This run uses the ASAP7 PDK with modified .lib files. The gates' delay, capacitance and power values were changed, so the results differ from those of the original ASAP7. The other PDK files (.lef, .gds, wire RC) are unchanged.

==> src/rtl/mux_dec_pkg.sv <==
// Shared types and constants for the mux/decoder sweep controller.
// Vector bit positions follow the datapath input order a..h.
package mux_dec_pkg;
    localparam int VEC_W   = 8;
    localparam int NUM_VEC = 256;

    localparam int A_IDX = 0;
    localparam int B_IDX = 1;
    localparam int C_IDX = 2;
    localparam int D_IDX = 3;
    localparam int E_IDX = 4;
    localparam int F_IDX = 5;
    localparam int G_IDX = 6;
    localparam int H_IDX = 7;

    typedef enum logic [2:0] {
        IDLE,
        DUT_RST,
        SWEEP,
        DRAIN,
        DONE
    } state_t;
endpackage

==> src/rtl/sweep_checker.sv <==
// Compare/log stage: checks o1 against o2 one cycle after each swept vector.
// Latency 1 cycle from vector to compare; no backpressure, abort freezes results.
module sweep_checker
    import mux_dec_pkg::*;
#(
    parameter int ERR_W = 9
) (
    input  logic             clk,
    input  logic             rst,
    input  logic             i_sweep,
    input  logic             i_clr,
    input  logic             i_abort,
    input  logic [VEC_W-1:0] i_vec,
    input  logic             i_o1,
    input  logic             i_o2,
    output logic [ERR_W-1:0] o_err_cnt,
    output logic             o_first_err_valid,
    output logic [VEC_W-1:0] o_first_err_vec,
    output logic             o_clean
);
    localparam logic [ERR_W-1:0] ERR_MAX = '1;

    logic             r_cmp_vld;
    logic [VEC_W-1:0] r_vec_d;
    logic [ERR_W-1:0] r_err_cnt;
    logic             r_first_err_valid;
    logic [VEC_W-1:0] r_first_err_vec;
    logic             w_mis;

    assign w_mis = r_cmp_vld & (i_o1 ^ i_o2) & ~i_abort;

    always_ff @(posedge clk or negedge rst) begin
        if (!rst) begin
            r_cmp_vld         <= 1'b0;
            r_vec_d           <= '0;
            r_err_cnt         <= '0;
            r_first_err_valid <= 1'b0;
            r_first_err_vec   <= '0;
        end else begin
            r_cmp_vld <= i_sweep & ~i_abort;
            r_vec_d   <= i_vec;
            if (i_clr) begin
                r_err_cnt         <= '0;
                r_first_err_valid <= 1'b0;
                r_first_err_vec   <= '0;
            end else if (w_mis) begin
                if (r_err_cnt != ERR_MAX) begin
                    r_err_cnt <= r_err_cnt + 1'b1;
                end
                if (!r_first_err_valid) begin
                    r_first_err_valid <= 1'b1;
                    r_first_err_vec   <= r_vec_d;
                end
            end
        end
    end

    // Lets the FSM register pass in the same edge as the final compare lands.
    assign o_clean = (r_err_cnt == '0) & ~w_mis;

    assign o_err_cnt         = r_err_cnt;
    assign o_first_err_valid = r_first_err_valid;
    assign o_first_err_vec   = r_first_err_vec;
endmodule

==> src/rtl/mux_dec_sweep_ctrl.sv <==
// Sweep controller: resets the datapath, drives all 256 vectors, reports pass/fail.
// Done arrives RST_CYCLES+257 cycles after start; start ignored while busy, abort wins.
module mux_dec_sweep_ctrl
    import mux_dec_pkg::*;
#(
    parameter int RST_CYCLES = 2,
    parameter int ERR_W      = 9
) (
    input  logic             clk,
    input  logic             rst,
    input  logic             start,
    input  logic             abort,
    output logic             dut_rst,
    output logic [VEC_W-1:0] vec,
    input  logic             o1,
    input  logic             o2,
    output logic             busy,
    output logic             done,
    output logic             pass,
    output logic [ERR_W-1:0] err_cnt,
    output logic             first_err_valid,
    output logic [VEC_W-1:0] first_err_vec
);
    localparam logic [3:0]       RST_LAST = 4'(RST_CYCLES);
    localparam logic [VEC_W-1:0] VEC_LAST = VEC_W'(NUM_VEC - 1);

    state_t           r_state;
    logic [3:0]       r_rst_cnt;
    logic             r_dut_rst;
    logic [VEC_W-1:0] r_vec;
    logic             r_busy;
    logic             r_done;
    logic             r_pass;
    logic             w_clean;
    logic             w_accept;

    assign w_accept = (r_state == IDLE) & start & ~abort;

    always_ff @(posedge clk or negedge rst) begin
        if (!rst) begin
            r_state   <= IDLE;
            r_rst_cnt <= '0;
            r_dut_rst <= 1'b0;
            r_vec     <= '0;
            r_busy    <= 1'b0;
            r_done    <= 1'b0;
            r_pass    <= 1'b0;
        end else begin
            r_done <= 1'b0;
            if (abort) begin
                r_state   <= IDLE;
                r_dut_rst <= 1'b0;
                r_vec     <= '0;
                r_busy    <= 1'b0;
            end else begin
                case (r_state)
                    IDLE: begin
                        if (start) begin
                            r_state   <= DUT_RST;
                            r_rst_cnt <= 4'd1;
                            r_dut_rst <= 1'b1;
                            r_vec     <= '0;
                            r_busy    <= 1'b1;
                            r_pass    <= 1'b0;
                        end
                    end
                    DUT_RST: begin
                        if (r_rst_cnt == RST_LAST) begin
                            r_state   <= SWEEP;
                            r_dut_rst <= 1'b0;
                        end else begin
                            r_rst_cnt <= r_rst_cnt + 1'b1;
                        end
                    end
                    SWEEP: begin
                        if (r_vec == VEC_LAST) begin
                            r_state <= DRAIN;
                        end else begin
                            r_vec <= r_vec + 1'b1;
                        end
                    end
                    DRAIN: begin
                        r_state <= DONE;
                        r_done  <= 1'b1;
                        r_pass  <= w_clean;
                    end
                    DONE: begin
                        r_state <= IDLE;
                        r_busy  <= 1'b0;
                    end
                    default: r_state <= IDLE;
                endcase
            end
        end
    end

    sweep_checker #(.ERR_W(ERR_W)) u_checker (
        .clk               (clk),
        .rst               (rst),
        .i_sweep           (r_state == SWEEP),
        .i_clr             (w_accept),
        .i_abort           (abort),
        .i_vec             (r_vec),
        .i_o1              (o1),
        .i_o2              (o2),
        .o_err_cnt         (err_cnt),
        .o_first_err_valid (first_err_valid),
        .o_first_err_vec   (first_err_vec),
        .o_clean           (w_clean)
    );

    assign dut_rst = r_dut_rst;
    assign vec     = r_vec;
    assign busy    = r_busy;
    assign done    = r_done;
    assign pass    = r_pass;
endmodule

==> config.mk <==
export PLATFORM = asap7
export DESIGN_NAME = mux_dec_sweep_ctrl
export DESIGN_NICKNAME = d
export VERILOG_FILES = /design/src/rtl/mux_dec_pkg.sv /design/src/rtl/sweep_checker.sv /design/src/rtl/mux_dec_sweep_ctrl.sv
export SDC_FILE = /design/constraint.sdc
export NUM_CORES = 1
export LEC_CHECK = 0
export BC_NLDM_LIB_FILES = /design/modified/asap7sc7p5t_AO_RVT_FF_nldm_211120.lib /design/modified/asap7sc7p5t_INVBUF_RVT_FF_nldm_220122.lib /design/modified/asap7sc7p5t_OA_RVT_FF_nldm_211120.lib /design/modified/asap7sc7p5t_SIMPLE_RVT_FF_nldm_211120.lib /design/modified/asap7sc7p5t_SEQ_RVT_FF_nldm_220123.lib
export BUFFER_PORTS_ARGS = -buffer_cell BUFx2_ASAP7_75t_R
export CAP_MARGIN = 20
export CORE_MARGIN = 1.5
export CORE_UTILIZATION = 30
export CORNER = BC
export DETAILED_ROUTE_END_ITERATION = 16
export GPL_ROUTABILITY_DRIVEN = 0
export HOLD_SLACK_MARGIN = 10.0
export MAX_ROUTING_LAYER = M5
export PLACE_DENSITY = 0.6
export SLEW_MARGIN = 20
export SYNTH_ARGS = -nofsm -noshare
export SYNTH_HDL_FRONTEND = slang
export SYNTH_SLANG_ARGS = --single-unit
==> constraint.sdc <==
# times in ps, capacitances in fF
create_clock -name clk -period 220 [get_ports clk]
set_input_delay 11 -clock clk [delete_from_list [all_inputs] [get_ports clk]]
set_output_delay 11 -clock clk [all_outputs]
set_load 1 [all_outputs]
==> asap7_excerpts/config.mk <==
# Excerpt of asap7/config.mk
# A value set with ?= is a default, which the design's own settings replace.
export DONT_USE_CELLS          = *x1p*_ASAP7* *xp*_ASAP7*
export DONT_USE_CELLS          += SDF* ICG*
export MIN_ROUTING_LAYER       ?= M2
export MIN_CLK_ROUTING_LAYER   ?= M4
export MAX_ROUTING_LAYER       ?= M7
==> asap7_excerpts/tech.lef <==
# Excerpt of asap7/lef/asap7_tech_1x_201209.lef
LAYER M2
  TYPE ROUTING ;
  DIRECTION HORIZONTAL ;
  WIDTH 0.018 ;
  PITCH 0.045 0.036 ;
END M2
LAYER M3
  TYPE ROUTING ;
  DIRECTION VERTICAL ;
  PITCH 0.036 ;
  WIDTH 0.018 ;
END M3
LAYER M4
  TYPE ROUTING ;
  DIRECTION HORIZONTAL ;
  PITCH 0.048 ;
  WIDTH 0.024 ;
END M4
LAYER M5
  TYPE ROUTING ;
  DIRECTION VERTICAL ;
  PITCH 0.048 ;
  WIDTH 0.024 ;
END M5
LAYER M6
  TYPE ROUTING ;
  DIRECTION HORIZONTAL ;
  PITCH 0.064 ;
  WIDTH 0.032 ;
END M6
LAYER M7
  TYPE ROUTING ;
  DIRECTION VERTICAL ;
  PITCH 0.064 ;
  WIDTH 0.032 ;
  TYPE ROUTING ;
  DIRECTION VERTICAL ;
END M7
# Excerpt of asap7/lef/asap7sc7p5t_28_R_1x_220121a.lef
SITE asap7sc7p5t
  CLASS CORE ;
  SIZE 0.054 BY 0.270 ;
END asap7sc7p5t
==> asap7_excerpts/setRC.tcl <==
# Excerpt of asap7/setRC.tcl
# Resistance in kohm and capacitance in fF, per um of wire. Final timing uses extracted values instead.
set_layer_rc -layer M2 -resistance 4.62311E-02 -capacitance 1.84542E-01
set_layer_rc -layer M3 -resistance 3.63251E-02 -capacitance 1.53955E-01
set_layer_rc -layer M4 -resistance 2.03083E-02 -capacitance 1.89434E-01
set_layer_rc -layer M5 -resistance 1.93005E-02 -capacitance 1.71593E-01
set_layer_rc -layer M6 -resistance 1.18619E-02 -capacitance 1.76146E-01
set_layer_rc -layer M7 -resistance 1.25311E-02 -capacitance 1.47030E-01
set_wire_rc -signal -resistance 3.23151E-02 -capacitance 1.73323E-01
set_wire_rc -clock -resistance 5.13971E-02 -capacitance 1.44549E-01
==> asap7_excerpts/modified/cells.lib <==
/* modified .lib (not the original values) */
/* An excerpt, not the whole library; the values are the modified ones that the flow read. It holds,
   for a selection of cell families, the type with the most total area after synthesis of run 1. It
   also covers part of the worst setup path after synthesis of run 1. Delay tables are given for
   some arcs of that path, cut to the rows and columns near its slews and loads. Of an arc's
   conditions, only those that set its delay on the path are kept. Further tables are examples, with
   their first few index points only. Units and nominal conditions, the same in each file, are given
   once. Everything else is left out. */
/* /design/modified/asap7sc7p5t_AO_RVT_FF_nldm_211120.lib (modified) */
library (asap7sc7p5t_AO_RVT_FF_nldm_211120) {
  delay_model : table_lookup;
  capacitive_load_unit (1,ff);
  leakage_power_unit : "1pW";
  time_unit : "1ps";
  voltage_unit : "1V";
  nom_voltage : 0.77;
  lu_table_template (delay_template_7x7_x1) {
    variable_1 : input_net_transition;
    variable_2 : total_output_net_capacitance;
  }
  power_lut_template (power_template_7x7_x1) {
    variable_1 : input_transition_time;
    variable_2 : total_output_net_capacitance;
  }
  cell (AO21x1_ASAP7_75t_R) {
    area : 0.08748;
    leakage_power () {
      value : 66.4322;
    }
    pin (Y) {
      direction : output;
      function : "(A1 * A2) + (B)";
      max_capacitance : 46.08;
      timing () {
        related_pin : "B";
        timing_sense : positive_unate;
        timing_type : combinational;
        when : "(!A1 * A2)";
        cell_rise (delay_template_7x7_x1) {
          index_1 ("20, 40");
          index_2 ("0.72, 1.44, 2.88");
          values ( \
            "17.9998, 20.7735, 25.894", \
            "21.6654, 24.4513, 29.5605" \
          );
        }
      }
      internal_power () {
        related_pin : "B";
        when : "(!A1 * !A2)";
        rise_power (power_template_7x7_x1) {
          index_1 ("5, 10");
          index_2 ("0.72, 1.44, 2.88");
          values ( \
            "0.1283, 0.134336, 0.13957", \
            "0.122139, 0.127106, 0.132524" \
          );
        }
      }
    }
    pin (A1) {
      direction : input;
      capacitance : 0.700609;
    }
    pin (A2) {
      direction : input;
      capacitance : 0.716615;
    }
    pin (B) {
      direction : input;
      capacitance : 0.716943;
    }
  }
  cell (AO21x2_ASAP7_75t_R) {
    area : 0.10206;
    pin (Y) {
      direction : output;
      function : "(A1 * A2) + (B)";
      max_capacitance : 92.16;
      timing () {
        related_pin : "A2";
        timing_sense : positive_unate;
        timing_type : combinational;
        cell_rise (delay_template_7x7_x1) {
          index_1 ("10, 20");
          index_2 ("1.44, 2.88");
          values ( \
            "21.3827, 24.5995", \
            "24.7395, 27.9905" \
          );
        }
      }
    }
    pin (A1) {
      direction : input;
      capacitance : 0.700188;
    }
    pin (A2) {
      direction : input;
      capacitance : 0.718181;
    }
    pin (B) {
      direction : input;
      capacitance : 0.718466;
    }
  }
}
/* /design/modified/asap7sc7p5t_INVBUF_RVT_FF_nldm_220122.lib (modified) */
library (asap7sc7p5t_INVBUF_RVT_FF_nldm_211120) {
  lu_table_template (delay_template_7x7_x1) {
    variable_1 : input_net_transition;
    variable_2 : total_output_net_capacitance;
  }
  power_lut_template (power_template_7x7_x1) {
    variable_1 : input_transition_time;
    variable_2 : total_output_net_capacitance;
  }
  cell (BUFx2_ASAP7_75t_R) {
    area : 0.0729;
    leakage_power () {
      value : 55.6663;
    }
    pin (Y) {
      direction : output;
      function : "A";
      max_capacitance : 92.16;
      timing () {
        related_pin : "A";
        timing_sense : positive_unate;
        timing_type : combinational;
        cell_rise (delay_template_7x7_x1) {
          index_1 ("5, 10");
          index_2 ("1.44, 2.88, 5.76");
          values ( \
            "12.448, 14.6914, 18.6695", \
            "13.9437, 16.1814, 20.1619" \
          );
        }
      }
    }
    pin (A) {
      direction : input;
      capacitance : 0.536649;
    }
  }
  cell (INVx1_ASAP7_75t_R) {
    area : 0.04374;
    leakage_power () {
      value : 18.2651;
    }
    pin (Y) {
      direction : output;
      function : "!A";
      max_capacitance : 46.08;
      timing () {
        related_pin : "A";
        timing_sense : negative_unate;
        timing_type : combinational;
        cell_rise (delay_template_7x7_x1) {
          index_1 ("5, 10");
          index_2 ("0.72, 1.44, 2.88");
          values ( \
            "6.79544, 9.37931, 14.439", \
            "8.72925, 11.5796, 16.6164" \
          );
        }
      }
      internal_power () {
        related_pin : "A";
        rise_power (power_template_7x7_x1) {
          index_1 ("5, 10");
          index_2 ("0.72, 1.44");
          values ( \
            "0.223243, 0.22992", \
            "0.214945, 0.218963" \
          );
        }
      }
    }
    pin (A) {
      direction : input;
      capacitance : 0.670042;
    }
  }
}
/* /design/modified/asap7sc7p5t_OA_RVT_FF_nldm_211120.lib (modified) */
library (asap7sc7p5t_OA_RVT_FF_nldm_211120) {
  lu_table_template (delay_template_7x7_x1) {
    variable_1 : input_net_transition;
    variable_2 : total_output_net_capacitance;
  }
  cell (OA211x2_ASAP7_75t_R) {
    area : 0.11664;
    leakage_power () {
      value : 105.475;
    }
    pin (Y) {
      direction : output;
      function : "(A1 * B * C) + (A2 * B * C)";
      max_capacitance : 92.16;
    }
    pin (A1) {
      direction : input;
      capacitance : 0.611518;
    }
    pin (A2) {
      direction : input;
      capacitance : 0.644573;
    }
    pin (B) {
      direction : input;
      capacitance : 0.493829;
    }
    pin (C) {
      direction : input;
      capacitance : 0.505405;
    }
  }
  cell (OAI22x1_ASAP7_75t_R) {
    area : 0.1458;
    pin (Y) {
      direction : output;
      function : "(!A1 * !A2) + (!B1 * !B2)";
      max_capacitance : 46.08;
      timing () {
        related_pin : "A2";
        timing_sense : negative_unate;
        timing_type : combinational;
        when : "(!A1 * B1 * !B2)";
        cell_rise (delay_template_7x7_x1) {
          index_1 ("20, 40");
          index_2 ("2.88, 5.76");
          values ( \
            "13.1836, 18.7094", \
            "16.9837, 23.3719" \
          );
        }
      }
    }
    pin (A1) {
      direction : input;
      capacitance : 1.35333;
    }
    pin (A2) {
      direction : input;
      capacitance : 1.50876;
    }
    pin (B1) {
      direction : input;
      capacitance : 1.24796;
    }
    pin (B2) {
      direction : input;
      capacitance : 1.41166;
    }
  }
}
/* /design/modified/asap7sc7p5t_SIMPLE_RVT_FF_nldm_211120.lib (modified) */
library (asap7sc7p5t_SIMPLE_RVT_FF_nldm_250407) {
  lu_table_template (delay_template_7x7) {
    variable_1 : input_net_transition;
    variable_2 : total_output_net_capacitance;
  }
  cell (AND4x1_ASAP7_75t_R) {
    area : 0.10206;
    cell_leakage_power : 31.6415;
    leakage_power () {
      value : 31.6415;
    }
    pin (Y) {
      direction : output;
      function : "(A * B * C * D)";
      max_capacitance : 46.08;
      timing () {
        related_pin : "A";
        timing_sense : positive_unate;
        timing_type : combinational;
        cell_rise (delay_template_7x7) {
          index_1 ("5, 10");
          index_2 ("0.72, 1.44");
          values ( \
            "17.5116, 20.166", \
            "18.5765, 21.2298" \
          );
        }
      }
    }
    pin (A) {
      direction : input;
      capacitance : 0.920626;
    }
    pin (B) {
      direction : input;
      capacitance : 0.859403;
    }
    pin (C) {
      direction : input;
      capacitance : 0.856955;
    }
    pin (D) {
      direction : input;
      capacitance : 0.882078;
    }
  }
  cell (NAND2x1_ASAP7_75t_R) {
    area : 0.08748;
    cell_leakage_power : 37.9719;
    leakage_power () {
      value : 37.9719;
    }
    pin (Y) {
      direction : output;
      function : "(!A) + (!B)";
      max_capacitance : 46.08;
      timing () {
        related_pin : "A";
        timing_sense : negative_unate;
        timing_type : combinational;
        cell_rise (delay_template_7x7) {
          index_1 ("5, 10");
          index_2 ("0.72, 1.44, 2.88");
          values ( \
            "6.9019, 8.68391, 12.1479", \
            "8.36064, 10.1533, 13.6409" \
          );
        }
      }
    }
    pin (A) {
      direction : input;
      capacitance : 1.06819;
    }
    pin (B) {
      direction : input;
      capacitance : 1.06974;
    }
  }
  cell (NOR2x1_ASAP7_75t_R) {
    area : 0.08748;
    cell_leakage_power : 50.9189;
    leakage_power () {
      value : 50.9189;
    }
    pin (Y) {
      direction : output;
      function : "(!A * !B)";
      max_capacitance : 46.08;
      timing () {
        related_pin : "A";
        timing_sense : negative_unate;
        timing_type : combinational;
        cell_rise (delay_template_7x7) {
          index_1 ("5, 10, 20");
          index_2 ("0.72, 1.44");
          values ( \
            "5.07968, 6.49394", \
            "5.9921, 7.4515", \
            "7.16759, 8.9076" \
          );
        }
      }
    }
    pin (A) {
      direction : input;
      capacitance : 1.07855;
    }
    pin (B) {
      direction : input;
      capacitance : 1.09315;
    }
  }
  cell (OR3x1_ASAP7_75t_R) {
    area : 0.08748;
    cell_leakage_power : 78.6312;
    leakage_power () {
      value : 78.6312;
    }
    pin (Y) {
      direction : output;
      function : "(A) + (B) + (C)";
      max_capacitance : 46.08;
    }
    pin (A) {
      direction : input;
      capacitance : 0.83673;
    }
    pin (B) {
      direction : input;
      capacitance : 0.784879;
    }
    pin (C) {
      direction : input;
      capacitance : 0.827223;
    }
  }
  cell (OR4x2_ASAP7_75t_R) {
    area : 0.11664;
    pin (Y) {
      direction : output;
      function : "(A) + (B) + (C) + (D)";
      max_capacitance : 92.16;
      timing () {
        related_pin : "D";
        timing_sense : positive_unate;
        timing_type : combinational;
        cell_fall (delay_template_7x7) {
          index_1 ("10, 20, 40");
          index_2 ("2.88, 5.76");
          values ( \
            "39.615, 45.4316", \
            "41.2411, 47.0618", \
            "44.1638, 49.9902" \
          );
        }
      }
    }
    pin (A) {
      direction : input;
      capacitance : 0.8409;
    }
    pin (B) {
      direction : input;
      capacitance : 0.785882;
    }
    pin (C) {
      direction : input;
      capacitance : 0.782954;
    }
    pin (D) {
      direction : input;
      capacitance : 0.806035;
    }
  }
  cell (TIEHIx1_ASAP7_75t_R) {
    area : 0.04374;
    cell_leakage_power : 0.44972;
    leakage_power () {
      value : 0.44972;
    }
    pin (H) {
      direction : output;
      function : "1";
    }
  }
  cell (XNOR2x2_ASAP7_75t_R) {
    area : 0.16038;
    cell_leakage_power : 103.425;
    leakage_power () {
      value : 103.425;
    }
    pin (Y) {
      direction : output;
      function : "(A * B) + (!A * !B)";
      max_capacitance : 92.16;
      timing () {
        related_pin : "A";
        timing_sense : non_unate;
        timing_type : combinational;
        cell_rise (delay_template_7x7) {
          index_1 ("5, 10");
          index_2 ("1.44, 2.88, 5.76");
          values ( \
            "22.8088, 25.303, 29.7809", \
            "24.0798, 26.5799, 31.0532" \
          );
        }
      }
    }
    pin (A) {
      direction : input;
      capacitance : 1.30951;
    }
    pin (B) {
      direction : input;
      capacitance : 1.22735;
    }
  }
}
/* /design/modified/asap7sc7p5t_SEQ_RVT_FF_nldm_220123.lib (modified) */
library (asap7sc7p5t_SEQ_RVT_FF_nldm_220123) {
  lu_table_template (delay_template_7x7) {
    variable_1 : input_net_transition;
    variable_2 : total_output_net_capacitance;
  }
  power_lut_template (passive_power_template_7x1) {
    variable_1 : input_transition_time;
  }
  cell (DFFASRHQNx1_ASAP7_75t_R) {
    area : 0.37908;
    leakage_power () {
      value : 104.869;
    }
    pin (QN) {
      direction : output;
      function : "IQN";
      max_capacitance : 46.08;
      timing () {
        related_pin : "CLK";
        timing_sense : non_unate;
        timing_type : rising_edge;
        cell_fall (delay_template_7x7) {
          index_1 ("5, 10");
          index_2 ("2.88, 5.76, 11.52");
          values ( \
            "41.6134, 50.187, 64.0139", \
            "42.9821, 51.5532, 65.3795" \
          );
        }
      }
    }
    pin (CLK) {
      direction : input;
      capacitance : 0.483026;
      internal_power () {
        when : "(!D * !RESETN * !SETN * !QN)";
        rise_power (passive_power_template_7x1) {
          index_1 ("5, 10");
          values ( \
            "0.311085, 0.306584" \
          );
        }
      }
    }
    pin (D) {
      direction : input;
      capacitance : 0.598492;
    }
    pin (RESETN) {
      direction : input;
      capacitance : 0.770793;
    }
    pin (SETN) {
      direction : input;
      capacitance : 1.11788;
    }
    ff (IQN,IQNN) {
      clear : "!SETN";
      clocked_on : "CLK";
      next_state : "!D";
      preset : "!RESETN";
    }
  }
}
# results with the modified .lib
; Use of the excerpt's cells after synthesis of run 1
[synth_cells_by_type]
columns = lib_cell, count, area_um2
row1 = DFFASRHQNx1, 46, 17.438
row2 = INVx1, 46, 2.012
row3 = AO21x1, 18, 1.575
row4 = OA211x2, 10, 1.166
row5 = AND4x1, 9, 0.919
row6 = NOR2x1, 9, 0.787
row7 = OR3x1, 9, 0.787
row8 = BUFx2, 10, 0.729
row9 = NAND2x1, 8, 0.700
row10 = XNOR2x2, 3, 0.481
row11 = OR4x2, 3, 0.350
row12 = AO21x2, 3, 0.306
row13 = OAI22x1, 2, 0.292
row14 = TIEHIx1, 1, 0.044
row15 = other types (17), 59, 6.167
row16 = total, 236, 33.753

; Cell delays on the worst setup path before layout of run 1
; OpenSTA, ideal clock, no wires.
[synth_launch]
path_kind = reg-to-reg
launch_clock_arrival_ps = 0.0
[synth_arcs]
columns = lib_cell, arc, edges, input_transition_ps, fanout, load_cap_fF, arc_delay_ps, out_arrival_ps
row1 = DFFASRHQNx1, CLK->QN, rise->fall, 0.0, 4, 2.99, 40.6, 40.6
row2 = OR5x2, D->Y, fall->fall, 24.3, 5, 4.56, 53.8, 94.3
row3 = OR4x2, D->Y, fall->fall, 25.0, 4, 3.90, 44.0, 138.3
row4 = OAI22x1, A2->Y, fall->rise, 20.7, 6, 4.22, 15.9, 154.2
row5 = AO21x1, B->Y, rise->rise, 24.9, 1, 0.72, 18.9, 173.1
row6 = AO21x2, A2->Y, rise->rise, 10.4, 1, 0.60, 19.6, 192.8
[synth_path_end]
t_arrival_ps = 192.8
required_time_ps = 206.8
path_slack_ps = 14.0

# results with the modified .lib
==> impl_metrics.ini, run 1 <==
[outcome]
status = finished, final reports clean

[setup_path]
cp_slowest_cell = DFFASRHQNx1
rrSetupSlack_ps = 9
worstSetupStartpointType = flip-flop
critical_path_required_ps = 247
crit_type = reg -> reg
critPathMaxFanout = 6
slowest_delay_ps = 49
end_kind = flip-flop
regToRegEndpoint = vec[1]
arrival_ps = 239
rr_startpoint = vec[3]
path_cells = OR5x2 -> OR4x2 -> OAI22x1 -> AO21x1 -> AO21x2
r2r_cells = 5

[placement]
dp.cells = 389
io_buffers = 35
dp_hpwl_um = 486.7

[power]
intPower_uw = 509.9
p_sw_uw = 329.7
seqPwrFrac_pct = 35.9
p_per_area_nw_per_um2 = 20470
leakage_nw = 13.90
sw_frac_of_total_pct = 39.27
p_clk_share_pct = 17.7
power_frac_comb_pct = 46.4
ir_drop_uv = 5888

[timing]
fmax_ghz = 4.734
whs_ps = 9.216
finalMaxSlewViolations = 0
min_period_ps = 211.2
hold_viol = 0
tightest_slew_ps = 136.9
finClkSkew_ps = 3.354
maxSlewHeadroom_pct = 57.21
rsz0062_at_grt = no
fin_crit_sh_pct = 96.01
tns_ps = 0
final-setup-viol-count = 0

[cells_and_area]
n_fill_cell = 537
drive_above_1_share_pct = 31.79
syn_to_final_growth_pct = 21.55
nets = 329
stdcell_count = 400
antenna_cells = 0

[synth]
async_flop_share_pct = 100.0
yosysTopAreaCell = DFFASRHQNx1
synth-seq-area-share_pct = 51.66
ys.flop_type = DFFASRHQNx1
synth_common_cells = DFFASRHQNx1 (46), INVx1 (46), AO21x1 (18)
synth.area.top_cells = DFFASRHQNx1 (52%), INVx1 (6.0%), AO21x1 (4.7%)
ys_types = 31
netlist_area_sq_um = 33.75
netlist_instances = 236
synth_top_area_share_pct = 51.66
synth-seq-cells = 46
avgSynthCellArea_sq_um = 0.1430
yosysWarnings = 1

[clock_tree]
cts_made_buffers = 5
htreeDepth = 2
post-cts-setup-buffer-count = 0
cts_buffer_depth = 2
clkTransAtPathRegs_ps = 30
tritoncts = built
clock_latency_ps = 39
cts_sinks = 46
root_buffer = BUFx2

[job]
max_cap_viol_count = 0

[routing]
drt_iter0_markers = 69
routedWlPerCell_um = 1.598
routed_wl_um = 639
first_pass_iters = 3
drc = 0
ant_nets = 0
via_per_inst = 5.818
wl_m3_um = 296
m4_length_um = 48
wl_m2_um = 277
vias = 2327

[floorplanning]
core_area_sq_um = 108.6
dieArea_sq_um = 185.2
initial_core_util_pct = 31.08
io_pins = 36
die_h_um = 13.61
rows = 38
die-width_um = 13.61

[hold_path]
hold_class = in -> async

[global_route]
grt_pass1_wl_um = 1029
grt-ovfl-total = 0
grt_max_degree = 47
grt_pass1_vias = 2129
grt_use_total_pct = 5.555
## cell usage in the layout (no fill, tap or decap), drive strengths merged
master,netlist,layout
BUF,14,54
INV,48,51
DFFASRHQN,46,46
TIEHI,1,46
AO21,21,21
OA211,10,10
OR3,10,10
OR4,10,10
NOR2,9,9
AND2,9,9
OA21,9,9
AND4,9,9
AND3,8,8
NAND2,8,8
AND5,4,4
AOI21,4,4
OR2,3,3
OAI21,3,3
XNOR2,3,3
OAI22,2,2
XOR2,2,2
OR5,1,1
AOI211,1,1
AO221,1,1
## worst max-delay path, delay by kind of cell, from the launching register on
family	cells	cell delay, ps
AND/OR/NAND/NOR	2	91
AO/OA/AOI/OAI	3	58
flip-flops	1	49
## layout make-up
type	count	area (sq um)	share of cell area (%)
clock buffer	5	0.3645	0.8884
clock inverter	3	0.1895	0.4620
inverter	48	2.172	5.295
multi-input combinational	127	12.90	31.45
sequential	46	17.44	42.50
tap	76	2.216	5.402
tie	46	2.012	4.904
timing repair buffer	49	3.732	9.097
## layer usage
layer	global-route usage, %	up-vias	part of all wire [%]
M3	7.919	107	46
M7	-	-	0
M4	1.610	21	7.5
M5	1.095	0	2.7
M1	-	909	-
M6	-	0	0
M2	10.28	1290	43
## worst max path at each step
stage / start / end / slack, ps / cells past startpoint
6_report: vec[3] / vec[1] / 9 / 5
3_3_place_gp: vec[3] / vec[4] / 18 / 5
4_1_cts: vec[3] / vec[1] / 10 / 5
2_1_floorplan: vec[3] / vec[1] / 14 / 5
3_5_place_dp: vec[3] / vec[1] / 15 / 5
5_1_grt: vec[3] / vec[1] / 4 / 5
## cells by family after synthesis
group,count (synthesis),share of synthesized area (%)
and+or+nand+nor,71,19.87
AOI/OAI and AO/OA,51,15.98
xor gates and xnor gates,5,2.376
DFF,46,51.66
buffers and inverters,62,9.978
other,1,0.1296
## per-stage QoR
stage	instance area [sq um]	utilization (%)	worst slack [ps]	total power [mW]
after floorplan	35.72	-	14.03	0.6287
after CTS	41.03	37.78	10.23	0.8467
after global routing	41.03	37.78	3.682	0.8732
after global placement	40.26	37.07	17.55	0.6975
after detailed placement	40.26	37.07	14.87	0.6990
final	41.03	37.78	8.773	0.8396
## power by group through the flow
| stage | Sequential [mW] | Clock [mW] | Combinational (mW) |
|---|---|---|---|
| 3_3_place_gp | 0.308 | 0 | 0.390 |
| 4_1_cts | 0.302 | 0.152 | 0.392 |
| 6_report | 0.301 | 0.149 | 0.390 |
| 5_1_grt | 0.305 | 0.161 | 0.408 |
| 2_1_floorplan | 0.289 | 0 | 0.340 |
| 3_5_place_dp | 0.309 | 0 | 0.390 |
## registers in the layout, indices dropped and copies added, names as in the netlist, 3 cells and up
signal / flops
u_checker.r_vec_d: 8
u_checker.o_first_err_vec: 8
r_rst_cnt: 4
u_checker.o_err_cnt: 9
vec: 8
r_state: 3
## repair_timing
| item | in CTS | in global routing |
|---|---|---|
| hold endpoints to repair | 48 | 0 |
| hold buffers | 3 | 0 |
| gates resized for setup | 0 | 0 |
(Power assumes the default switching activity.)
==> run 2: changes to the inputs <==
- CORE_UTILIZATION: 30 -> 57
- PLACE_DENSITY: 0.6 -> 0.92
# results with the modified .lib
==> run 2 against run 1 <==
Fmax fell by 0.55%. Sequential cell count is the same. Cell area about the same. Register-to-register slack hardly changed. Non-clock buffer count increased by 4. Via count increased by 1.3%. Sequential power is 2% lower. Hold slack got worse by 0.32 ps. Largest cell class unchanged. Highest routed layer unchanged.
==> impl_metrics.ini, run 2 (synthesized netlist as in run 1, its figures left out) <==
[clock_tree]
clkTransAtPathRegs_ps = 31
root_buffer = BUFx2
htreeDepth = 2
cts_buffer_depth = 2
post-cts-setup-buffer-count = 0
cts_sinks = 46
clock_latency_ps = 40
tritoncts = built
cts_made_buffers = 5

[timing]
maxSlewHeadroom_pct = 65.91
rsz0062_at_grt = no
tightest_slew_ps = 109.1
min_period_ps = 212.4
finalMaxSlewViolations = 0
fmax_ghz = 4.708
timing.final.ws_setup_ps = 7.603
tns_ps = 0
fin_crit_sh_pct = 96.54
final-setup-viol-count = 0
hold_viol = 0
finClkSkew_ps = 3.728

[floorplanning]
rows = 28
dieArea_sq_um = 114.4
initial_core_util_pct = 58.22
io_pins = 36
core_area_sq_um = 57.97
die-width_um = 10.70
die_h_um = 10.70

[cells_and_area]
drive_above_1_share_pct = 32.62
mostFrequentLayoutCells = INVx1 (46), DFFASRHQNx1 (46), TIEHIx1 (46), BUFx2 (45), AO21x1 (18)
largest_reg_flops = 9
syn_to_final_growth_pct = 21.64
nets = 333
antenna_cells = 0
stdcell_count = 384

[setup_path]
critical_path_required_ps = 248
end_kind = flip-flop
critPathCapture = vec[3]
arrival_ps = 240
crit_start = vec[2]
regToRegEndpoint = vec[3]
r2r_cells = 5
rr_startpoint = vec[2]
rrSetupSlack_ps = 8
worstSetupStartpointType = flip-flop
critPathMaxFanout = 6
crit_type = reg -> reg

[global_route]
grt_pass1_vias = 2248
grt-ovfl-total = 0
grt_max_degree = 37
grt_use_total_pct = 9.094
grt_pass1_wl_um = 1028

[hold_path]
hold_class = in -> async

[routing]
via_per_inst = 6.138
vias = 2357
ant_nets = 0
routedWlPerCell_um = 1.596
routed_wl_um = 613
first_pass_iters = 4
drt_iter0_markers = 42
drc = 0

[placement]
io_buffers = 35
place_ws_ps = 16.24
dp_hpwl_um = 473.4
dp.cells = 371

[power]
leakage_nw = 14.33
p_per_area_nw_per_um2 = 21940
power_uw = 900.7
ir_drop_uv = 6129

[outcome]
status = finished, final reports clean

[job]
max_cap_viol_count = 0
[run 2: worst min-delay path by stage]
stage / slack, ps / from / end
2_1_floorplan: -4 / rst / busy
6_report: 9 / rst / u_checker.r_vec_d[6]
3_3_place_gp: 42 / vec[7] / vec[7]
5_1_grt: 10 / rst / u_checker.o_first_err_vec[7]
4_1_cts: 11 / rst / u_checker.r_vec_d[7]
3_5_place_dp: 43 / vec[7] / vec[7]
[run 2: cell type report]
cell class / instances / area [sq um]
multi-input cells: 127 / 12.90
well taps: 56 / 1.633
fillers: 321 / 16.91
repair buffers: 53 / 4.053
tie cells: 46 / 2.012
clock inverters: 2 / 0.1604
flip-flops and latches: 46 / 17.44
inverters: 48 / 2.172
clock buffers: 6 / 0.6853
[run 2: what timing repair did]
item,in CTS,in global routing
hold endpoints to repair,49,0
hold buffers,5,0
setup endpoints to repair,0,0
gates resized for setup,0,0
[run 2: layer usage]
metal  vias up  wire length, um  track usage (%)
M1         917                -                -
M2        1246              211            15.34
M3         167              313            14.10
M4          27               69            2.654
M5           0               19            1.968
M6           0                0                -
M7           -                0                -
[run 2: critical path, stage by stage (launching register included)]
cell         delay (ps)
DFFASRHQNx1          49
OR5x2                46
OR4x2                43
OAI22x1              19
AO21x1               21
AO21x2               21
[run 2: per-stage QoR]
step / utilization [%] / hold slack [ps] / instance area, sq um
final: 70.82 / 8.892 / 41.06
after floorplan: - / -4.044 / 35.72
after global routing: 70.82 / 10.18 / 41.06
after detailed placement: 68.74 / 42.96 / 39.85
after CTS: 70.82 / 11.31 / 41.06
after global placement: 68.74 / 42.10 / 39.85
[run 2: report_power, final]
part           internal [mW]  switching [mW]
Sequential             0.261          0.0353
Clock                 0.0979           0.105
Combinational          0.205           0.196
Total                  0.565           0.336
==> run 3: changes to the inputs <==
- CORE_UTILIZATION: 57 -> 60
- PLACE_DENSITY: 0.92 -> 0.95
- clock period: 220 -> 270 ps (I/O delays scaled with it)
# results with the modified .lib
==> run 3 against run 2 <==
Via count decreased by 2.1%. Non-clock buffer count decreased by 14. Power decreased by 27%. Critical path type unchanged. Critical endpoint is now vec[1]. Combinational power decreased by 31%. First-iteration DRC count increased by 55%. Cell area decreased by 3.8%. Utilization increased by 1.9 points.
==> impl_metrics.ini, run 3 (synthesized netlist as in run 1, its figures left out) <==
[outcome]
status = finished, final reports clean

[routing]
ant_nets = 0
routed_wl_um = 587
wl_m2_um = 209
drc = 0
wl_m3_um = 287
via_per_inst = 6.286
first_pass_iters = 3
routedWlPerCell_um = 1.599
vias = 2307
m4_length_um = 71
drt_iter0_markers = 65

[cells_and_area]
finalCoreUtilization_pct = 72.68
syn_to_final_growth_pct = 16.98
drive_above_1_share_pct = 29.39
largest_reg_flops = 9
antenna_cells = 0
nets = 319
mostFrequentLayoutCells = INVx1 (46), DFFASRHQNx1 (46), TIEHIx1 (46), BUFx2 (44), AO21x1 (18)

[job]
max_cap_viol_count = 0

[placement]
dp_hpwl_um = 466.2
place_ws_ps = 53.26
io_buffers = 35

[power]
seqPwrFrac_pct = 40.3
p_clk_share_pct = 17.5
intPower_uw = 402.6
leakage_nw = 13.14
power_uw = 656.5
p_sw_uw = 253.9
p_per_area_nw_per_um2 = 16630
power_frac_comb_pct = 42.2
ir_drop_uv = 4779
sw_frac_of_total_pct = 38.68

[clock_tree]
clkTransAtPathRegs_ps = 26
cts_resized = 0
cts_sinks = 46
htreeDepth = 2
cts_made_buffers = 5
tritoncts = built
cts_buffer_depth = 2
clock_latency_ps = 38
root_buffer = BUFx2

[floorplanning]
rows = 27
io_pins = 36
dieArea_sq_um = 110.3
die_h_um = 10.50
core_area_sq_um = 54.33
initial_core_util_pct = 62.13
die-width_um = 10.50

[global_route]
grt_max_degree = 47
grt_use_total_pct = 8.773
grt_pass1_wl_um = 963
grt-ovfl-total = 0
grt_pass1_vias = 2066

[timing]
maxSlewHeadroom_pct = 56.75
fin_crit_sh_pct = 82.54
min_period_ps = 222.9
final-setup-viol-count = 0
timing.final.ws_setup_ps = 47.14
hold_viol = 0
fmax_ghz = 4.487
whs_ps = 9.882
tns_ps = 0
rsz0062_at_grt = no
finalMaxSlewViolations = 0
tightest_slew_ps = 138.4
finClkSkew_ps = 3.748

[setup_path]
regToRegEndpoint = vec[1]
critPathMaxFanout = 6
arrival_ps = 249
r2r_cells = 5
rrSetupSlack_ps = 47
critical_path_required_ps = 296
worstSetupStartpointType = flip-flop
end_kind = flip-flop
rr_startpoint = vec[0]
crit_type = reg -> reg

[hold_path]
hold_class = in -> async
## run 3: cell type report
class / instances / area (sq um)
timing repair buffer: 39 / 2.872
tie: 46 / 2.012
multi-input combinational: 127 / 12.90
clock buffer: 7 / 0.5103
fill: 282 / 14.84
inverter: 48 / 2.172
sequential: 46 / 17.44
tap: 54 / 1.575
## run 3: worst max-delay path by stage
stage / startpoint / end / depth (start not counted)
CTS: vec[0] / vec[1] / 5
global route: vec[0] / vec[1] / 5
finish: vec[0] / vec[1] / 5
detailed placement: vec[0] / vec[1] / 5
floorplan: vec[3] / vec[1] / 5
global placement: vec[0] / vec[3] / 5
## run 3: timing repair
action | 4_1_cts | 5_1_grt
endpoints found under the setup margin | 0 | 0
hold buffers | 2 | 0
hold endpoints to repair | 48 | 0
setup buffers | 0 | 0
## run 3: through the flow
step | instance area (sq um) | std cells
6_report | 39.48 | 367
5_1_grt | 39.48 | 367
4_1_cts | 39.48 | 367
3_5_place_dp | 38.83 | 358
3_3_place_gp | 38.83 | 358
2_1_floorplan | 35.72 | 281
## run 3: worst max-delay path, stage by stage (launching register included)
cell         delay [ps]
DFFASRHQNx1          52
OR5x2                52
OR4x2                45
OAI22x1              18
AO21x1               21
AO21x2               21
## run 3: power groups by stage
stage | logic [mW] | registers [mW] | clock network (mW)
detailed placement | 0.278 | 0.270 | 0
CTS | 0.279 | 0.264 | 0.116
global route | 0.290 | 0.268 | 0.122
floorplan | 0.277 | 0.236 | 0
global placement | 0.273 | 0.269 | 0
finish | 0.277 | 0.264 | 0.115
## run 3: per-layer routing
metal	track usage [%]	part of all wire, %	vias to the layer above
M1	-	-	888
M2	14.96	36	1224
M3	13.54	49	175
M4	2.337	12	20
M5	2.002	3.1	0
M6	-	0	0
M7	-	0	-
